--- config.mk ---
export PLATFORM = ihp-sg13g2
export DESIGN_NAME = fp_argext_scheduler_flat
export DESIGN_NICKNAME = d
export VERILOG_FILES = /design/src/rtl/fp_pkg.sv /design/src/rtl/fp_argext_scheduler_if.sv /design/src/rtl/fp_comparator.sv /design/src/rtl/fp_argext_scheduler.sv /design/src/flat_wrapper.sv
export SDC_FILE = /design/constraint.sdc
export NUM_CORES = 1
export LEC_CHECK = 0
export BUFFER_PORTS_ARGS = -buffer_cell sg13g2_buf_2
export CAP_MARGIN = 20
export CORE_MARGIN = 17
export CORE_UTILIZATION = 35
export DETAILED_ROUTE_END_ITERATION = 8
export GPL_TIMING_DRIVEN = 0
export SYNTH_ARGS = -nofsm -noshare
export SYNTH_HDL_FRONTEND = slang
export SYNTH_SLANG_ARGS = --single-unit
--- constraint.sdc ---
create_clock -name clk -period 3.5 [get_ports clk]
set_input_delay 0.7 -clock clk [delete_from_list [all_inputs] [get_ports clk]]
set_output_delay 0.7 -clock clk [all_outputs]
set_load 0.005 [all_outputs]
--- src/rtl/fp_pkg.sv ---
// Shared FP16 constants and the scheduler state type.
package fp_pkg;

    localparam logic [15:0] FP16_ZERO = 16'h0000;
    localparam logic [15:0] FP16_ONE  = 16'h3C00;

    typedef enum logic [1:0] {
        IDLE = 2'd0,
        SCAN = 2'd1,
        DONE = 2'd2
    } state_t;

endpackage

--- src/rtl/fp_argext_scheduler_if.sv ---
// Candidate stream, control and result handshake for fp_argext_scheduler.
interface fp_argext_scheduler_if #(
    parameter int DATA_WIDTH = 16,
    parameter int MAX_LEN    = 1024
);
    localparam int IDX_W = $clog2(MAX_LEN);

    logic                  start;
    logic [IDX_W:0]        len;
    logic                  find_min;
    logic                  in_valid;
    logic [DATA_WIDTH-1:0] in_data;
    logic                  in_ready;
    logic                  busy;
    logic                  res_valid;
    logic                  res_ready;
    logic [DATA_WIDTH-1:0] res_val;
    logic [IDX_W-1:0]      res_idx;

    modport master (
        output start, len, find_min, in_valid, in_data, res_ready,
        input  in_ready, busy, res_valid, res_val, res_idx
    );

    modport slave (
        input  start, len, find_min, in_valid, in_data, res_ready,
        output in_ready, busy, res_valid, res_val, res_idx
    );

endinterface

--- src/rtl/fp_comparator.sv ---
// Combinational sign-magnitude greater-than for FP16 values: result = (num1 > num2).
// NaN is not handled; +0 is treated as greater than -0.
module fp_comparator #(
    parameter int DATA_WIDTH = 16
) (
    input  logic [DATA_WIDTH-1:0] num1,
    input  logic [DATA_WIDTH-1:0] num2,
    output logic                  result
);

    logic                  sign1;
    logic                  sign2;
    logic [DATA_WIDTH-2:0] mag1;
    logic [DATA_WIDTH-2:0] mag2;

    assign sign1 = num1[DATA_WIDTH-1];
    assign sign2 = num2[DATA_WIDTH-1];
    assign mag1  = num1[DATA_WIDTH-2:0];
    assign mag2  = num2[DATA_WIDTH-2:0];

    // Different signs: the positive operand wins; same sign: compare magnitudes,
    // with the sense flipped for negatives.
    always_comb begin
        result = 1'b0;
        if (sign1 != sign2) begin
            result = ~sign1;
        end else if (!sign1) begin
            result = (mag1 > mag2);
        end else begin
            result = (mag1 < mag2);
        end
    end

endmodule

--- src/rtl/fp_argext_scheduler.sv ---
// Sequential arg-max / arg-min over a run of FP16 candidates using one shared comparator.
module fp_argext_scheduler
    import fp_pkg::*;
#(
    parameter int DATA_WIDTH = 16,
    parameter int MAX_LEN    = 1024
) (
    input  logic                  clk,
    input  logic                  rst,
    fp_argext_scheduler_if.slave  bus
);

    localparam int IDX_W = $clog2(MAX_LEN);
    localparam logic [IDX_W:0] LEN_ONE = {{IDX_W{1'b0}}, 1'b1};

    state_t                state_q;
    state_t                state_d;
    logic [IDX_W:0]        len_q;
    logic                  find_min_q;
    logic [IDX_W:0]        count_q;
    logic [DATA_WIDTH-1:0] best_val_q;
    logic [IDX_W-1:0]      best_idx_q;
    logic                  res_valid_q;

    logic                  accept;
    logic                  last_accept;
    logic                  take;
    logic                  cmp_gt;
    logic [DATA_WIDTH-1:0] cmp_a;
    logic [DATA_WIDTH-1:0] cmp_b;

    assign accept      = bus.in_valid && (state_q == SCAN);
    assign last_accept = accept && (count_q == (len_q - LEN_ONE));

    // Operand order swaps with mode so a single greater-than serves both max and min.
    assign cmp_a = find_min_q ? best_val_q : bus.in_data;
    assign cmp_b = find_min_q ? bus.in_data : best_val_q;
    assign take  = (count_q == '0) || cmp_gt;

    fp_comparator #(
        .DATA_WIDTH(DATA_WIDTH)
    ) u_cmp (
        .num1   (cmp_a),
        .num2   (cmp_b),
        .result (cmp_gt)
    );

    // State register.
    always_ff @(posedge clk) begin
        if (rst) begin
            state_q <= IDLE;
        end else begin
            state_q <= state_d;
        end
    end

    // Next-state decode: start only in IDLE, leave SCAN on the last accept, leave DONE on handshake.
    always_comb begin
        state_d = state_q;
        unique case (state_q)
            IDLE: begin
                if (bus.start) begin
                    state_d = (bus.len == '0) ? DONE : SCAN;
                end
            end
            SCAN: begin
                if (last_accept) begin
                    state_d = DONE;
                end
            end
            DONE: begin
                if (res_valid_q && bus.res_ready) begin
                    state_d = IDLE;
                end
            end
            default: state_d = IDLE;
        endcase
    end

    // Run parameters, element counter and running best value/index.
    always_ff @(posedge clk) begin
        if (rst) begin
            len_q      <= '0;
            find_min_q <= 1'b0;
            count_q    <= '0;
            best_val_q <= '0;
            best_idx_q <= '0;
        end else if (state_q == IDLE && bus.start) begin
            len_q      <= bus.len;
            find_min_q <= bus.find_min;
            count_q    <= '0;
            best_val_q <= FP16_ZERO;
            best_idx_q <= '0;
        end else if (accept) begin
            count_q <= count_q + LEN_ONE;
            if (take) begin
                best_val_q <= bus.in_data;
                best_idx_q <= count_q[IDX_W-1:0];
            end
        end
    end

    // Result flag rises on the cycle after DONE is entered and drops with the handshake.
    always_ff @(posedge clk) begin
        if (rst) begin
            res_valid_q <= 1'b0;
        end else if (res_valid_q && bus.res_ready) begin
            res_valid_q <= 1'b0;
        end else if (state_q == DONE) begin
            res_valid_q <= 1'b1;
        end
    end

    assign bus.in_ready  = (state_q == SCAN);
    assign bus.busy      = (state_q != IDLE);
    assign bus.res_valid = res_valid_q;
    assign bus.res_val   = best_val_q;
    assign bus.res_idx   = best_idx_q;

endmodule

--- src/flat_wrapper.sv ---
// flat-port wrapper written by rule: the top's interface ports become plain ports
module fp_argext_scheduler_flat import fp_pkg::*;
#(
    parameter int DATA_WIDTH = 16,
    parameter int MAX_LEN    = 1024
)
  (clk, rst, bus_start, bus_len, bus_find_min, bus_in_valid, bus_in_data, bus_res_ready, bus_in_ready, bus_busy, bus_res_valid, bus_res_val, bus_res_idx);
  fp_argext_scheduler_if #(.DATA_WIDTH(DATA_WIDTH), .MAX_LEN(MAX_LEN)) bus_i ();
  input  logic clk;
  input  logic rst;
  input wire logic [$bits(bus_i.start)-1:0] bus_start;
  input wire logic [$bits(bus_i.len)-1:0] bus_len;
  input wire logic [$bits(bus_i.find_min)-1:0] bus_find_min;
  input wire logic [$bits(bus_i.in_valid)-1:0] bus_in_valid;
  input wire logic [$bits(bus_i.in_data)-1:0] bus_in_data;
  input wire logic [$bits(bus_i.res_ready)-1:0] bus_res_ready;
  output wire logic [$bits(bus_i.in_ready)-1:0] bus_in_ready;
  output wire logic [$bits(bus_i.busy)-1:0] bus_busy;
  output wire logic [$bits(bus_i.res_valid)-1:0] bus_res_valid;
  output wire logic [$bits(bus_i.res_val)-1:0] bus_res_val;
  output wire logic [$bits(bus_i.res_idx)-1:0] bus_res_idx;
  assign bus_i.start = bus_start;
  assign bus_i.len = bus_len;
  assign bus_i.find_min = bus_find_min;
  assign bus_i.in_valid = bus_in_valid;
  assign bus_i.in_data = bus_in_data;
  assign bus_i.res_ready = bus_res_ready;
  assign bus_in_ready = bus_i.in_ready;
  assign bus_busy = bus_i.busy;
  assign bus_res_valid = bus_i.res_valid;
  assign bus_res_val = bus_i.res_val;
  assign bus_res_idx = bus_i.res_idx;
  fp_argext_scheduler #(.DATA_WIDTH(DATA_WIDTH), .MAX_LEN(MAX_LEN)) u_core (.clk(clk), .rst(rst), .bus(bus_i));
endmodule
# Word-level counts from Yosys, hierarchy flattened
# Index checks and enable logic that the tools add are counted.
[totals] word_cells=41 inputBits=33 out_inout_bits=29 regBits=52
[op_classes] n_bitwise=1 n_mux=9 eq_ne=7 n_reduce_logical=13 addsub=2 n_lt_le_gt_ge=2
[ops] cell="$mux 16" count=2
[ops] cell="$logic_not 11->1" count=2
[ops] cell="$gt 15x15->1" count=1
[ops] cell="$lt 15x15->1" count=1
[ops] cell="$add 11x1->11 const B" count=1
[ops] cell="$eq 11x11->1" count=1
[ops] cell="$sub 11x1->11 const B" count=1
[ops] cell="$mux 2" count=4
[ops] cell="$pmux 2 s3" count=1
[ops] cell="$logic_and 1x1->1" count=4
[ops] cell="$ne 2x1->1 const B" count=2
[ops] cell="$reduce_or 2->1" count=2
[ops] cell="$reduce_and 3->1" count=1
[ops] cell="$eq 2x1->1 const B" count=1
[ops] cell="$eq 2x2->1 const B" count=1
[ops] cell="$logic_not 2->1" count=1
[ops] cell="$mux 1" count=2
[ops] cell="$ne 2x2->1 const B" count=1
[ops] cell="$reduce_and 2->1" count=1
[ops] cell="$reduce_bool 2->1" count=1
[ops] cell="$logic_or 1x1->1" count=1
[ops] cell="$ne 1x1->1" count=1
[ops] cell="$not 1->1" count=1

# Depth between registers and ports, before layout
# Gate-level depths: netlist of run 1.
[logic_depth] word_depth=6 mapped_depth=12

# Modules after synthesis
# A second synthesis of run 1 with hierarchy kept.
[hier_totals] cells_unflattened=412 hier_area_um2=6215.9
[modules_own_cells] module="fp_argext_scheduler" instances=1 cells_each=335 seq_area_each_um2=2547.4 area_each_um2=5452.1
[modules_own_cells] module="fp_comparator" instances=1 cells_each=77 seq_area_each_um2=0.0 area_each_um2=763.8

# Worst setup path after synthesis of run 1
# OpenSTA, ideal clock, no wires.
[synth_timing] path_type="in2reg" startpoint="in bus_in_data[4]" endpoint="reg u_core.best_idx_q[2], in the netlist u_core.bus.res_idx[2]" setup_ns=0.122 arrival_time_ns=1.837 n_path_buf=2 required_time_ns=3.378 path_stages=11 slack_ns=1.541 path_cell_list="nand2b_1 > nand4_1 > mux2_1 > a21oi_2 > o21ai_1 > a221oi_1 > nor3_2 > nor3_2 > buf_8 > buf_16 > mux2_1"
[synth_between] elab_chain_len=6 elab_cells_between_ends=8
[synth_rtl] element="from (decl)" line_no="flat_wrapper.sv:15" rtl="input wire logic [$bits(bus_i.in_data)-1:0] bus_in_data;"
[synth_rtl] element="$mux 16 (on tied branches)" line_no="fp_argext_scheduler.sv:36, fp_argext_scheduler.sv:37"
[synth_rtl] element="$gt 15x15->1 / $lt 15x15->1 (equally long branches)" line_no="fp_comparator.sv:28, fp_comparator.sv:30"
[synth_rtl] element="$mux 1 (*)" line_no="fp_comparator.sv:27" rtl="end else if (!sign1) begin"
[synth_rtl] element="$mux 1 (*)" line_no="fp_comparator.sv:25" rtl="if (sign1 != sign2) begin"
[synth_rtl] element="$logic_or 1x1->1 (*)" line_no="fp_argext_scheduler.sv:38" rtl="assign take = (count_q == '0) || cmp_gt;"
[synth_rtl] element="$reduce_and 2->1 (no source line) (*)"
[synth_rtl] element="to (signal assigned)" line_no="fp_argext_scheduler.sv:98" rtl="best_idx_q <= count_q[IDX_W-1:0];"
[synth_rtl] element="to (decl)" line_no="fp_argext_scheduler.sv:22" rtl="logic [IDX_W-1:0] best_idx_q;"
# Mark *: on every way between the ends. The rest lies on a longest branch, timed or not.
# A chain may end at the register's enable or synchronous reset.

# Worst setup path in the final report of run 1
[layout_timing] startpoint="reg u_core.find_min_q" endpoint="reg u_core.best_val_q[14], in the netlist u_core.bus.res_val[14]"
[layout_between] elab_chain_len=6 elab_cells_between_ends=10
[layout_rtl] element="from (decl)" line_no="fp_argext_scheduler.sv:19" rtl="logic find_min_q;"
[layout_rtl] element="from (signal assigned)" line_no="fp_argext_scheduler.sv:90" rtl="find_min_q <= bus.find_min;"
[layout_rtl] element="$mux 16 (on tied branches)" line_no="fp_argext_scheduler.sv:36, fp_argext_scheduler.sv:37"
[layout_rtl] element="$gt 15x15->1 / $lt 15x15->1 (equally long branches)" line_no="fp_comparator.sv:28, fp_comparator.sv:30"
[layout_rtl] element="$mux 1" line_no="fp_comparator.sv:27"
[layout_rtl] element="$mux 1 (*)" line_no="fp_comparator.sv:25"
[layout_rtl] element="$logic_or 1x1->1 (*)" line_no="fp_argext_scheduler.sv:38"
[layout_rtl] element="$reduce_and 2->1 (no source line) (*)"
[layout_rtl] element="to (signal assigned)" line_no="fp_argext_scheduler.sv:97" rtl="best_val_q <= bus.in_data;"
[layout_rtl] element="to (decl)" line_no="fp_argext_scheduler.sv:21" rtl="logic [DATA_WIDTH-1:0] best_val_q;"
# Marked as above.

==> results by group, run 1 <==
CTS
  – PostCTS Resize Cnt: 0
  – Postcts setup bufs: 0
  – H-tree lvl count: 3
  – Worst-skew pair later-pin latency: between 0.2 and 0.3 ns
  – Max clock buf depth: 2
  – CTS tree: built
  – Clock sinks: between 50 and 60
  – Cts bufs inserted: 9
  – Clock slew at reported path FFs: 0.05 ns
  – Clk root buf: buf_4
  – Post-cts hold buffer count: 0

Timing
  – Fin crit share: approximately two thirds
  – Final Slew Violations: 0
  – Finish-stage setup viols: 0
  – Final hold violation count: 0
  – Fmax: 438.9 MHz
  – Max_slew headroom: roughly nine tenths
  – TNS Setup: 0 ns
  – Min Tclk post-route: 2.278 ns
  – Clk_skew: 0.01771 ns
  – Worst Hold Margin: approximately 0.32 ns
  – RSZ-0062 raised after global routing: no
  – Slew @ Worst Pin: about 0.25 ns
  – Max-fanout violation count: 0

Logic synthesis
  – Sequential element share of the synthesized area: 39.30%
  – Post-synth cell types: 39
  – Post-Syn Instances: ~400
  – Synth Cell Area: between 0.006 and 0.007 sq mm
  – Syn_area_per_cell: between 15 and 20 sq um
  – Yosys reg bits: 52
  – Synth top area cells: dfrbpq_1 (39%), mux2_1 (9.2%), and2_1 (7.8%)
  – Yosys top cell by area: dfrbpq_1
  – Share of Yosys cell area claimed by the top area cell type: 39.30%
  – YS warnings: 1

Global route
  – Vias in the first global route: 3047
  – GRT Overall Usage: 5.731%
  – Initial antenna violation count: 0
  – First-pass GRT wire length: between 15000 and 20000 microns
  – Grt ovf: 0
  – Largest net degree at the start of global routing: 9

Worst setup path
  – Worst path cell trace: buf_16 -> buf_8 -> buf_1 -> buf_2 -> buf_1 -> nor2b_1 -> a21oi_1 -> o21ai_1 -> a221oi_1 -> nor3_2 -> nor3_2 -> buf_8 -> buf_16 -> buf_1 -> mux2_1
  – CP max stage delay: ~0.23 ns
  – Critical Path Most Common Cell: buf_1
  – WP buf/inv: 8
  – Crit path max-delay family: buffers and inverters
  – Critical path startpoint category: flop
  – Critical path capture point type: flop
  – R2r setup slk: 1.22 ns
  – Worst path slowest cell: dfrbpq_1
  – CP required: 3.62 ns
  – CP Class: reg -> reg
  – CP Data Arrival Time: ~2.4 ns
  – CP max FO: 8

Floorplanning
  – Die Y-Extent: approximately 170 microns
  – Core Footprint: approximately 0.018 sq mm
  – Die ar.: between 0.02 and 0.03 sq mm
  – Initial Utilization: 36.20%
  – Io pins: between 60 and 70
  – TAP cells: 0
  – Chip Width: ~170 microns
  – Row Count: 35

Detailed routing
  – ANT nets after route: 0
  – Routed Metal4 length: between 50 and 60 microns
  – Metal3 routed WL: around 5500 microns
  – Drt total wl: 11740 microns
  – Vias/cell: around 5.3
  – Residual DRC: 0
  – Via count: approximately 2900
  – Metal2 Routed Length: between 6000 and 7000 microns
  – DRT Pass-1 Iters: 4
  – WL/cell: roughly 22 microns
  – Top sig layer: Metal4
  – Initial DRC count: 93

Power and ir drop
  – Leakage power: between 600 and 700 nW
  – Worst vdd ir: about 3.7 mV
  – Pwr per Cell Area: about 170 mW/mm^2

Cells and area
  – Most frequent cells in the layout: buf_2 (61), and2_1 (56), dfrbpq_1 (52), tiehi (52), nand2_1 (37)
  – Post-route insts no fill: roughly 540
  – Layout cell share with drive strength beyond 1: a little under a fifth
  – Final Cell Area: 0.007651 sq mm
  – Commonest non-fill, non-tap cell in the layout: buf_2
  – Antenna Cells: 0
  – Area growth, synth to finish: 18.02%
  – Final net count: approximately 570

Placement
  – GPL Wtd Cong: between 0.5 and 0.6
  – # port buffers: 60
  – Area after DPL: ~0.0075 sq mm
  – Detailed-placement wirelength estimate: about 9600 microns
  – Placed cell count: 529

Flow run
  – Total of max-cap violations: 0

Run status
  – Status: finished clean

Worst hold path
  – Worst min path class: reg -> reg
[Yosys cell counts (all sizes together)]
cell / n
a21oi: 25
a221oi: 4
a22oi: 3
and2: 57
and3: 1
and4: 1
buf: 21
dfrbpq: 52
dlygate4sd2: 3
inv: 4
mux2: 36
nand2: 37
nand2b: 30
nand3: 12
nand3b: 7
nand4: 4
nor2: 32
nor2b: 21
nor3: 8
nor4: 7
o21ai: 14
or2: 1
or3: 1
or4: 2
tiehi: 1
xnor2: 14
xor2: 6
[flip-flops by register name, summed over array words and instances (netlist names)]
signal	flops
u_core.find_min_q	1
u_core.bus.res_idx	10
u_core.bus.res_valid	1
u_core.state_q	2
u_core.len_q	11
u_core.bus.res_val	16
u_core.count_q	11
[tightest hold or removal path, cell delays in order, from the launching register on]
cell and delay, ns:
dfrbpq_1 0.20, nand2_1 0.04, a21oi_1 0.05
[through the flow]
stage                     total power [mW]  util (%)  worst slack [ns]
after floorplan                     0.9863         -             1.541
after global placement               1.031     41.31             1.325
after detailed placement             1.041     41.87             1.027
after CTS                            1.278     42.73             1.201
after global routing                 1.324     42.73             1.039
final                                1.268     42.73             1.222
[area by class of cell]
| class | instances | area (sq um) |
|---|---|---|
| Clock buffer | 9 | 130.6 |
| Clock inverter | 4 | 21.77 |
| Sequential cell | 52 | 2547 |
| Inverter | 4 | 21.77 |
| Fill cell | 1122 | 10260 |
| Multi-Input combinational cell | 323 | 3429 |
| Tie cell | 52 | 377.4 |
| Timing Repair Buffer | 74 | 645.9 |
| Buffer | 24 | 477.2 |
[cells by family after synthesis]
group	after synthesis	synth area share [%]
other	1	0.1120
flip-flops	52	39.30
multiplexers	36	10.16
XOR/XNOR	20	4.478
AO/OA/AOI/OAI	46	7.023
buffers and inverters	28	7.697
AND/OR/NAND/NOR	221	31.23
[routing by layer]
metal / vias to the layer above / track usage (%)
Metal1: 1622 / -
Metal2: 1248 / 13.68
Metal3: 18 / 9.659
Metal4: 0 / 0
Metal5: - / 0
[path summary, 6_finish.rpt]
| check | start | to | cells past startpoint |
|---|---|---|---|
| max | u_core.find_min_q | u_core.bus.res_val[14] | 15 |
| min | u_core.len_q[3] | u_core.len_q[3] | 2 |
| max reg2reg | u_core.find_min_q | u_core.bus.res_val[14] | 15 |
| min reg2reg | u_core.len_q[3] | u_core.len_q[3] | 2 |
[where the power goes]
group | switching, mW | internal, mW
logic | 0.0946 | 0.101
clock network | 0.139 | 0.0985
registers | 0.0112 | 0.822
total | 0.245 | 1.02
No activity file was read; power rests on OpenSTA's default activity.
==> run 2, diff against run 1 <==
--- a/config.mk
+++ b/config.mk
@@ -5,6 +5,7 @@
 export SDC_FILE = /design/constraint.sdc
 export NUM_CORES = 1
 export LEC_CHECK = 0
+export ABC_AREA = 1
 export BUFFER_PORTS_ARGS = -buffer_cell sg13g2_buf_2
 export CAP_MARGIN = 20
 export CORE_MARGIN = 17
==> constraint.sdc (replaced) <==
create_clock -name clk -period 2.2 [get_ports clk]
set_input_delay 0.44 -clock clk [delete_from_list [all_inputs] [get_ports clk]]
set_output_delay 0.44 -clock clk [all_outputs]
set_load 0.005 [all_outputs]
==> run 2 against run 1 <==
Compared with the run above: die area up 0.78%; critical path depth up 6; non-clock buffer count up 14; largest power group unchanged; critical endpoint is now u_core.bus.res_idx[5]; power rose to 2.7 times the previous value; register-to-register slack worse by 1.1 ns; utilization up 2.3 points; first-iteration DRC count up 100%; count of clock-buffer cells in the layout unchanged.
==> results by group, run 2 <==
Flow run
  – Total of max-cap violations: 0 (unchanged)

Worst setup path
  – CP required: 2.33 ns (was 3.62 ns)
  – Worst path cell trace: buf_16 -> buf_16 -> buf_16 -> buf_16 -> buf_16 -> buf_16 -> buf_16 -> o21ai_1 -> or2_1 -> nand3_1 -> nor3_2 -> a21oi_2 -> a21oi_2 -> nand2_2 -> buf_8 -> nand2_2 -> buf_8 -> buf_16 -> buf_16 -> nand2b_2 -> nor2b_2 (was buf_16 -> buf_8 -> buf_1 -> buf_2 -> buf_1 -> nor2b_1 -> a21oi_1 -> o21ai_1 -> a221oi_1 -> nor3_2 -> nor3_2 -> buf_8 -> buf_16 -> buf_1 -> mux2_1)
  – CP max stage delay: 0.23 ns (about the same)
  – CP Data Arrival Time: 2.22 ns (was 2.40 ns)
  – Crit path max-delay family: buffers and inverters (unchanged)
  – WP buf/inv: 11 (was 8)
  – Critical path startpoint category: flop (unchanged)
  – Critical path capture point type: flop (unchanged)
  – CP max FO: 8 (unchanged)
  – Critical Path Most Common Cell: buf_16 (was buf_1)
  – Worst path slowest cell: dfrbpq_2 (was dfrbpq_1)
  – CP Class: reg -> reg (unchanged)

Detailed routing
  – Drt total wl: 13210 microns (was 11740 microns)
  – ANT nets after route: 0 (unchanged)
  – Residual DRC: 0 (unchanged)
  – Vias/cell: 5.240 (was 5.328)
  – WL/cell: 20.29 microns (was 21.65 microns)
  – DRT Pass-1 Iters: 4 (unchanged)
  – Initial DRC count: 190 (was 93)
  – Via count: 3411 (was 2888)

CTS
  – CTS tree: built (unchanged)
  – Max clock buf depth: 2 (unchanged)
  – Worst-skew pair later-pin latency: 0.24 ns (was 0.25 ns)
  – Clock slew at reported path FFs: 0.05 ns (about the same)
  – Clock sinks: 52 (unchanged)
  – Clk root buf: buf_4 (unchanged)
  – Cts bufs inserted: 9 (unchanged)
  – H-tree lvl count: 3 (unchanged)

Timing
  – Final Slew Violations: 0 (unchanged)
  – Slew @ Worst Pin: 0.2171 ns (was 0.2471 ns)
  – Fmax: 478.0 MHz (was 438.9 MHz)
  – Max_slew headroom: 91.34% (was 90.15%)
  – Clk_skew: 0.004110 ns (was 0.01771 ns)
  – Setup ws final: 0.1081 ns (was 1.222 ns)
  – Final hold violation count: 0 (unchanged)
  – Finish-stage setup viols: 0 (unchanged)
  – Max-fanout violation count: 0 (unchanged)
  – Min Tclk post-route: 2.092 ns (was 2.278 ns)
  – RSZ-0062 raised after global routing: no (unchanged)
  – Worst Hold Margin: 0.3104 ns (was 0.3233 ns)
  – Fin crit share: 95.09% (was 65.10%)

Logic synthesis
  – Post-Syn Instances: 496 (was 404)
  – Post-synthesis mux area share: 0% (was 10.16%)
  – Sequential element share of the synthesized area: 38.91% (was 39.30%)
  – Synth top area cells: dfrbpq_1 (39%), nand2_1 (10%), o21ai_1 (6.7%) (was dfrbpq_1 (39%), mux2_1 (9.2%), and2_1 (7.8%))
  – Simple-Gate Fraction of Synth Area: 34.20% (was 31.23%)
  – Ys flop type: dfrbpq_1 (unchanged)
  – Most common cell in the netlist: nand2_1 (was and2_1)
  – Syn_area_per_cell: 13.20 sq um (was 16.05 sq um)
  – XOR/XNOR Fraction of Synth Area: 3.548% (was 4.478%)
  – YS warnings: 1 (unchanged)
  – Main combinational cell family by area after synthesis: simple AND/OR/NAND/NOR gates (unchanged)
  – Yosys top cell by area: dfrbpq_1 (unchanged)
  – Compound-cell area share of the yosys netlist: 11.17% (was 7.023%)
  – Share of Yosys cell area claimed by the top area cell type: 38.91% (was 39.30%)
  – Post-synth cell types: 29 (was 39)
  – Synth Cell Area: 0.006546 sq mm (was 0.006483 sq mm)
  – Top cells by count, synth: nand2_1 (90), inv_1 (68), dfrbpq_1 (52) (was and2_1 (56), dfrbpq_1 (52), nand2_1 (37))
  – Yosys reg bits: 52 (unchanged)

Global route
  – Grt ovf: 0 (unchanged)
  – Largest net degree at the start of global routing: 9 (unchanged)
  – Metal3 Track Usage GR: 9.233% (was 9.659%)
  – GRT Overall Usage: 6.354% (was 5.731%)
  – GR Util Metal2: 17.06% (was 13.68%)
  – Vias in the first global route: 3445 (was 3047)
  – Initial antenna violation count: 0 (unchanged)
  – Metal4 Usage GRT: 0% (unchanged)
  – GR peak layer: Metal2 (unchanged)
  – First-pass GRT wire length: 21200 microns (was 19050 microns)

Floorplanning
  – Chip Width: 170.8 microns (was 170.1 microns)
  – TAP cells: 0 (unchanged)
  – Die Y-Extent: 170.8 microns (was 170.1 microns)
  – Core Footprint: 0.01804 sq mm (was 0.01791 sq mm)
  – Die ar.: 0.02916 sq mm (was 0.02893 sq mm)
  – Io pins: 62 (unchanged)
  – Row Count: 35 (unchanged)
  – Initial Utilization: 36.30% (was 36.20%)

Cells and area
  – Layout cell share with drive strength beyond 1: 21.20% (was 19.19%)
  – Commonest non-fill, non-tap cell in the layout: nand2_1 (was buf_2)
  – Area growth, synth to finish: 24.17% (was 18.02%)
  – Largest register FFs: 16 (unchanged)
  – Final net count: 682 (was 573)
  – Antenna Cells: 0 (unchanged)
  – Most frequent cells in the layout: nand2_1 (89), inv_1 (72), buf_2 (66) (was buf_2 (61), and2_1 (56), dfrbpq_1 (52), tiehi (52), nand2_1 (37))

Worst hold path
  – Worst min path class: reg -> reg (unchanged)

Run status
  – Status: finished clean (unchanged)

Power and ir drop
  – Pwr per Cell Area: 416.9 mW/mm^2 (was 165.7 mW/mm^2)
  – Design Power: 3.389 mW (was 1.268 mW)
  – Worst vdd ir: 4.294 mV (was 3.664 mV)
  – Leakage power: 663.8 nW (was 676.5 nW)

Placement
  – GPL Wtd Cong: 0.4667 (was 0.5188)
  – Pre-CTS setup slack: -1.056 ns (was 1.027 ns)
  – Detailed-placement wirelength estimate: 10550 microns (was 9569 microns)
  – # port buffers: 61 (was 60)
run 2: cell count changes in the layout (fill, tap and decap cells not counted), sizes merged, moves of 9 or more:
cell   delta
nand3    +25
and2     -57
inv      +65
o21ai    +34
nand2    +68
nor3      +9
mux2     -36
buf      +17
run 2: layer usage:
layer,vias to the layer above,routed length (microns)
Metal5,-,27
Metal1,1866,-
Metal3,60,5221
Metal2,1482,7618
Metal4,3,339
run 2: what timing repair did:
| action | in CTS | in global routing |
|---|---|---|
| pin swaps | 8 | 11 |
| resized for setup | 34 | 12 |
| setup buffers | 3 | 7 |
| setup endpoints to repair | 26 | 26 |
| hold buffers | 0 | 0 |
run 2: path summary, 6_finish.rpt:
check	startpoint	to	slack (ns)	cells past startpoint
hold / removal	u_core.bus.res_valid	u_core.bus.res_valid	0.31	1
setup reg to reg	u_core.find_min_q	u_core.bus.res_idx[5]	0.11	21
setup / recovery	u_core.find_min_q	u_core.bus.res_idx[5]	0.11	21
hold reg to reg	u_core.bus.res_valid	u_core.bus.res_valid	0.31	1
run 2: cell type report:
class / instances / area, sq um
inverters: 69 / 381.0
clock buffers: 9 / 130.6
multi-input cells: 353 / 3241
repair buffers: 93 / 1052
clock inverters: 4 / 21.77
fillers: 1119 / 9907
flip-flops and latches: 52 / 2549
plain buffers: 19 / 375.6
tie cells: 52 / 377.4
run 2: cells by family after synthesis:
kind of cell              count (synthesis)
and+or+nand+nor                         258
buffers and inverters                    90
AOI/OAI and AO/OA                        79
DFF                                      52
xor gates and xnor gates                 16
other                                     1
run 2: stage by stage:
stage / setup TNS, ns / cells / util [%] / cell area (sq um)
2_1_floorplan: 0 / 547 / - / 6916
3_3_place_gp: 0 / 608 / 41.42 / 7470
4_1_cts: 0 / 646 / 44.34 / 7996
3_5_place_dp: -24.73 / 630 / 42.30 / 7630
5_1_grt: 0 / 651 / 45.07 / 8129
6_report: 0 / 651 / 45.07 / 8129
run 2: where the power goes:
group	internal (mW)	switching, mW
clock network	0.157	0.224
logic	0.753	0.693
registers	1.49	0.0755
total	2.40	0.992
run 2: worst register-to-register path, stage by stage, from the launching register on:
cell	delay [ns]
dfrbpq_2	0.23
buf_16	0.10
buf_16	0.07
buf_16	0.07
buf_16	0.07
buf_16	0.07
buf_16	0.07
buf_16	0.07
o21ai_1	0.14
or2_1	0.13
nand3_1	0.10
nor3_2	0.14
a21oi_2	0.09
a21oi_2	0.07
nand2_2	0.07
buf_8	0.09
nand2_2	0.03
buf_8	0.09
buf_16	0.07
buf_16	0.07
nand2b_2	0.04
nor2b_2	0.08
==> run 3, diff against run 2 <==
--- a/config.mk
+++ b/config.mk
@@ -12,6 +12,8 @@
 export CORE_UTILIZATION = 35
 export DETAILED_ROUTE_END_ITERATION = 8
 export GPL_TIMING_DRIVEN = 0
+export HOLD_SLACK_MARGIN = 0.03
+export REMOVE_ABC_BUFFERS = 1
 export SYNTH_ARGS = -nofsm -noshare
 export SYNTH_HDL_FRONTEND = slang
 export SYNTH_SLANG_ARGS = --single-unit
==> run 3 against run 2 <==
Compared with the run above: via count down 3.3%; sequential cell count unchanged; non-clock buffer count down 12; clock power about the same; die area unchanged; wire length down 5.8%; utilization down 2.2 points; hold slack about the same; sequential power about the same.
==> results by group, run 3 (synthesis gave the netlist of run 2 again) <==
Global route
  – Vias in the first global route: 3337 (was 3445)
  – Initial antenna violation count: 0 (unchanged)
  – Largest net degree at the start of global routing: 9 (unchanged)
  – GRT Overall Usage: 5.844% (was 6.354%)
  – Grt ovf: 0 (unchanged)
  – First-pass GRT wire length: 19740 microns (was 21200 microns)

Detailed routing
  – Drt total wl: 12440 microns (was 13210 microns)
  – Via count: 3297 (was 3411)
  – WL/cell: 19.47 microns (was 20.29 microns)
  – ANT nets after route: 0 (unchanged)
  – DRT Pass-1 Iters: 4 (unchanged)
  – Residual DRC: 0 (unchanged)
  – Vias/cell: 5.160 (was 5.240)
  – Initial DRC count: 141 (was 190)

Timing
  – Fmax: 485.3 MHz (was 478.0 MHz)
  – Max-fanout violation count: 0 (unchanged)
  – Fin crit share: 93.67% (was 95.09%)
  – Min Tclk post-route: 2.061 ns (was 2.092 ns)
  – Max_slew headroom: 90.04% (was 91.34%)
  – Finish-stage setup viols: 0 (unchanged)
  – Setup ws final: 0.1394 ns (was 0.1081 ns)
  – Final Slew Violations: 0 (unchanged)
  – Final hold violation count: 0 (unchanged)
  – Clk_skew: 0.006262 ns (was 0.004110 ns)
  – Slew @ Worst Pin: 0.2498 ns (was 0.2171 ns)

CTS
  – H-tree lvl count: 3 (unchanged)
  – Clk root buf: buf_4 (unchanged)
  – Cts bufs inserted: 9 (unchanged)
  – CTS tree: built (unchanged)
  – Max clock buf depth: 2 (unchanged)
  – Worst-skew pair later-pin latency: 0.25 ns (was 0.24 ns)
  – Post-cts hold buffer count: 0 (unchanged)
  – Clock sinks: 52 (unchanged)
  – Clock slew at reported path FFs: 0.06 ns (was 0.05 ns)

Worst setup path
  – Crit path max-delay family: simple AND/OR/NAND/NOR gates (was buffers and inverters)
  – Worst path slowest cell: dfrbpq_2 (unchanged)
  – CP max stage delay: 0.22 ns (was 0.23 ns)
  – WP buf/inv: 8 (was 11)
  – Critical Path Most Common Cell: nand2_2 (was buf_16)
  – CP required: 2.33 ns (about the same)
  – Critical path startpoint category: flop (unchanged)
  – R2r setup slk: 0.14 ns (was 0.11 ns)
  – CP Data Arrival Time: 2.19 ns (was 2.22 ns)
  – CP max FO: 8 (unchanged)
  – CP Class: reg -> reg (unchanged)
  – Critical path capture point type: flop (unchanged)

Flow run
  – Total of max-cap violations: 0 (unchanged)

Floorplanning
  – Chip Width: 170.8 microns (unchanged)
  – Row Count: 35 (unchanged)
  – TAP cells: 0 (unchanged)
  – Io pins: 62 (unchanged)
  – Die ar.: 0.02916 sq mm (unchanged)
  – Core Footprint: 0.01804 sq mm (unchanged)
  – Die Y-Extent: 170.8 microns (unchanged)
  – Initial Utilization: 36.30% (unchanged)

Cells and area
  – Final Cell Area: 0.007733 sq mm (was 0.008129 sq mm)
  – Area growth, synth to finish: 18.13% (was 24.17%)
  – Most frequent cells in the layout: nand2_1 (81), inv_1 (72), buf_2 (64) (was nand2_1 (89), inv_1 (72), buf_2 (66))
  – Commonest non-fill, non-tap cell in the layout: nand2_1 (unchanged)
  – Final net count: 670 (was 682)
  – Layout cell share with drive strength beyond 1: 20.66% (was 21.20%)
  – Antenna Cells: 0 (unchanged)
  – Post-route insts no fill: 639 (was 651)
  – Largest register FFs: 16 (unchanged)

Power and ir drop
  – Design Power: 3.208 mW (was 3.389 mW)
  – Worst vdd ir: 9.230 mV (was 4.294 mV)
  – Leakage power: 673.6 nW (was 663.8 nW)
  – Pwr per Cell Area: 414.8 mW/mm^2 (was 416.9 mW/mm^2)

Placement
  – Pre-CTS setup slack: -0.6706 ns (was -1.056 ns)
  – # port buffers: 61 (unchanged)
  – Area after DPL: 0.007308 sq mm (was 0.007630 sq mm)
  – GPL Wtd Cong: 0.5088 (was 0.4667)
  – Placed cell count: 621 (was 630)
  – Detailed-placement wirelength estimate: 9950 microns (was 10550 microns)

Run status
  – Status: finished clean (unchanged)

Worst hold path
  – Worst min path class: reg -> reg (unchanged)
run 3: cell count changes in the layout (fill, tap and decap cells not counted), moves of 2 or more:
cell	change
buf_16	-11
buf_8	+8
nand2_1	-8
nand2_2	+8
buf_1	-5
nor2b_1	+4
nor2b_2	-4
buf_2	-2
buf_4	-2
run 3: path summary, 6_finish.rpt:
path | from | to | depth (start not counted)
worst max-delay path | u_core.find_min_q | u_core.bus.res_val[11] | 29
worst min-delay path | u_core.bus.res_valid | u_core.bus.res_valid | 1
worst max register to register | u_core.find_min_q | u_core.bus.res_val[11] | 29
worst min register to register | u_core.bus.res_valid | u_core.bus.res_valid | 1
run 3: what timing repair did:
item / CTS / global route
resized for setup: 27 / 20
pin swaps: 0 / 0
setup endpoints to repair: 26 / 28
setup buffers: 1 / 4
run 3: area by class of cell:
cell class / count / area [sq um]
clock buffers: 9 / 130.6
repair buffers: 100 / 1034
multi-input cells: 353 / 3239
clock inverters: 4 / 21.77
fillers: 1149 / 10300
inverters: 69 / 381.0
flip-flops and latches: 52 / 2549
tie cells: 52 / 377.4
run 3: per-layer routing:
layer | track usage [%] | vias up | wire length (microns)
Metal1 | - | 1843 | -
Metal2 | 14.33 | 1414 | 6767
Metal3 | 9.547 | 38 | 5461
Metal4 | 0 | 2 | 199
Metal5 | 0 | - | 15
run 3: through the flow:
step,util (%),hold WS [ns],TNS [ns]
floorplan,-,0.2847,-4.701
global placement,39.15,0.2943,-27.32
detailed placement,40.52,0.2927,-12.40
CTS,42.10,0.3066,0
global route,42.88,0.3030,-0.008104
finish,42.88,0.3101,0
run 3: power by group:
group / switching, mW / internal, mW / total (mW)
clock: 0.222 / 0.157 / 0.380
sequential: 0.0745 / 1.49 / 1.56
combinational: 0.658 / 0.609 / 1.27
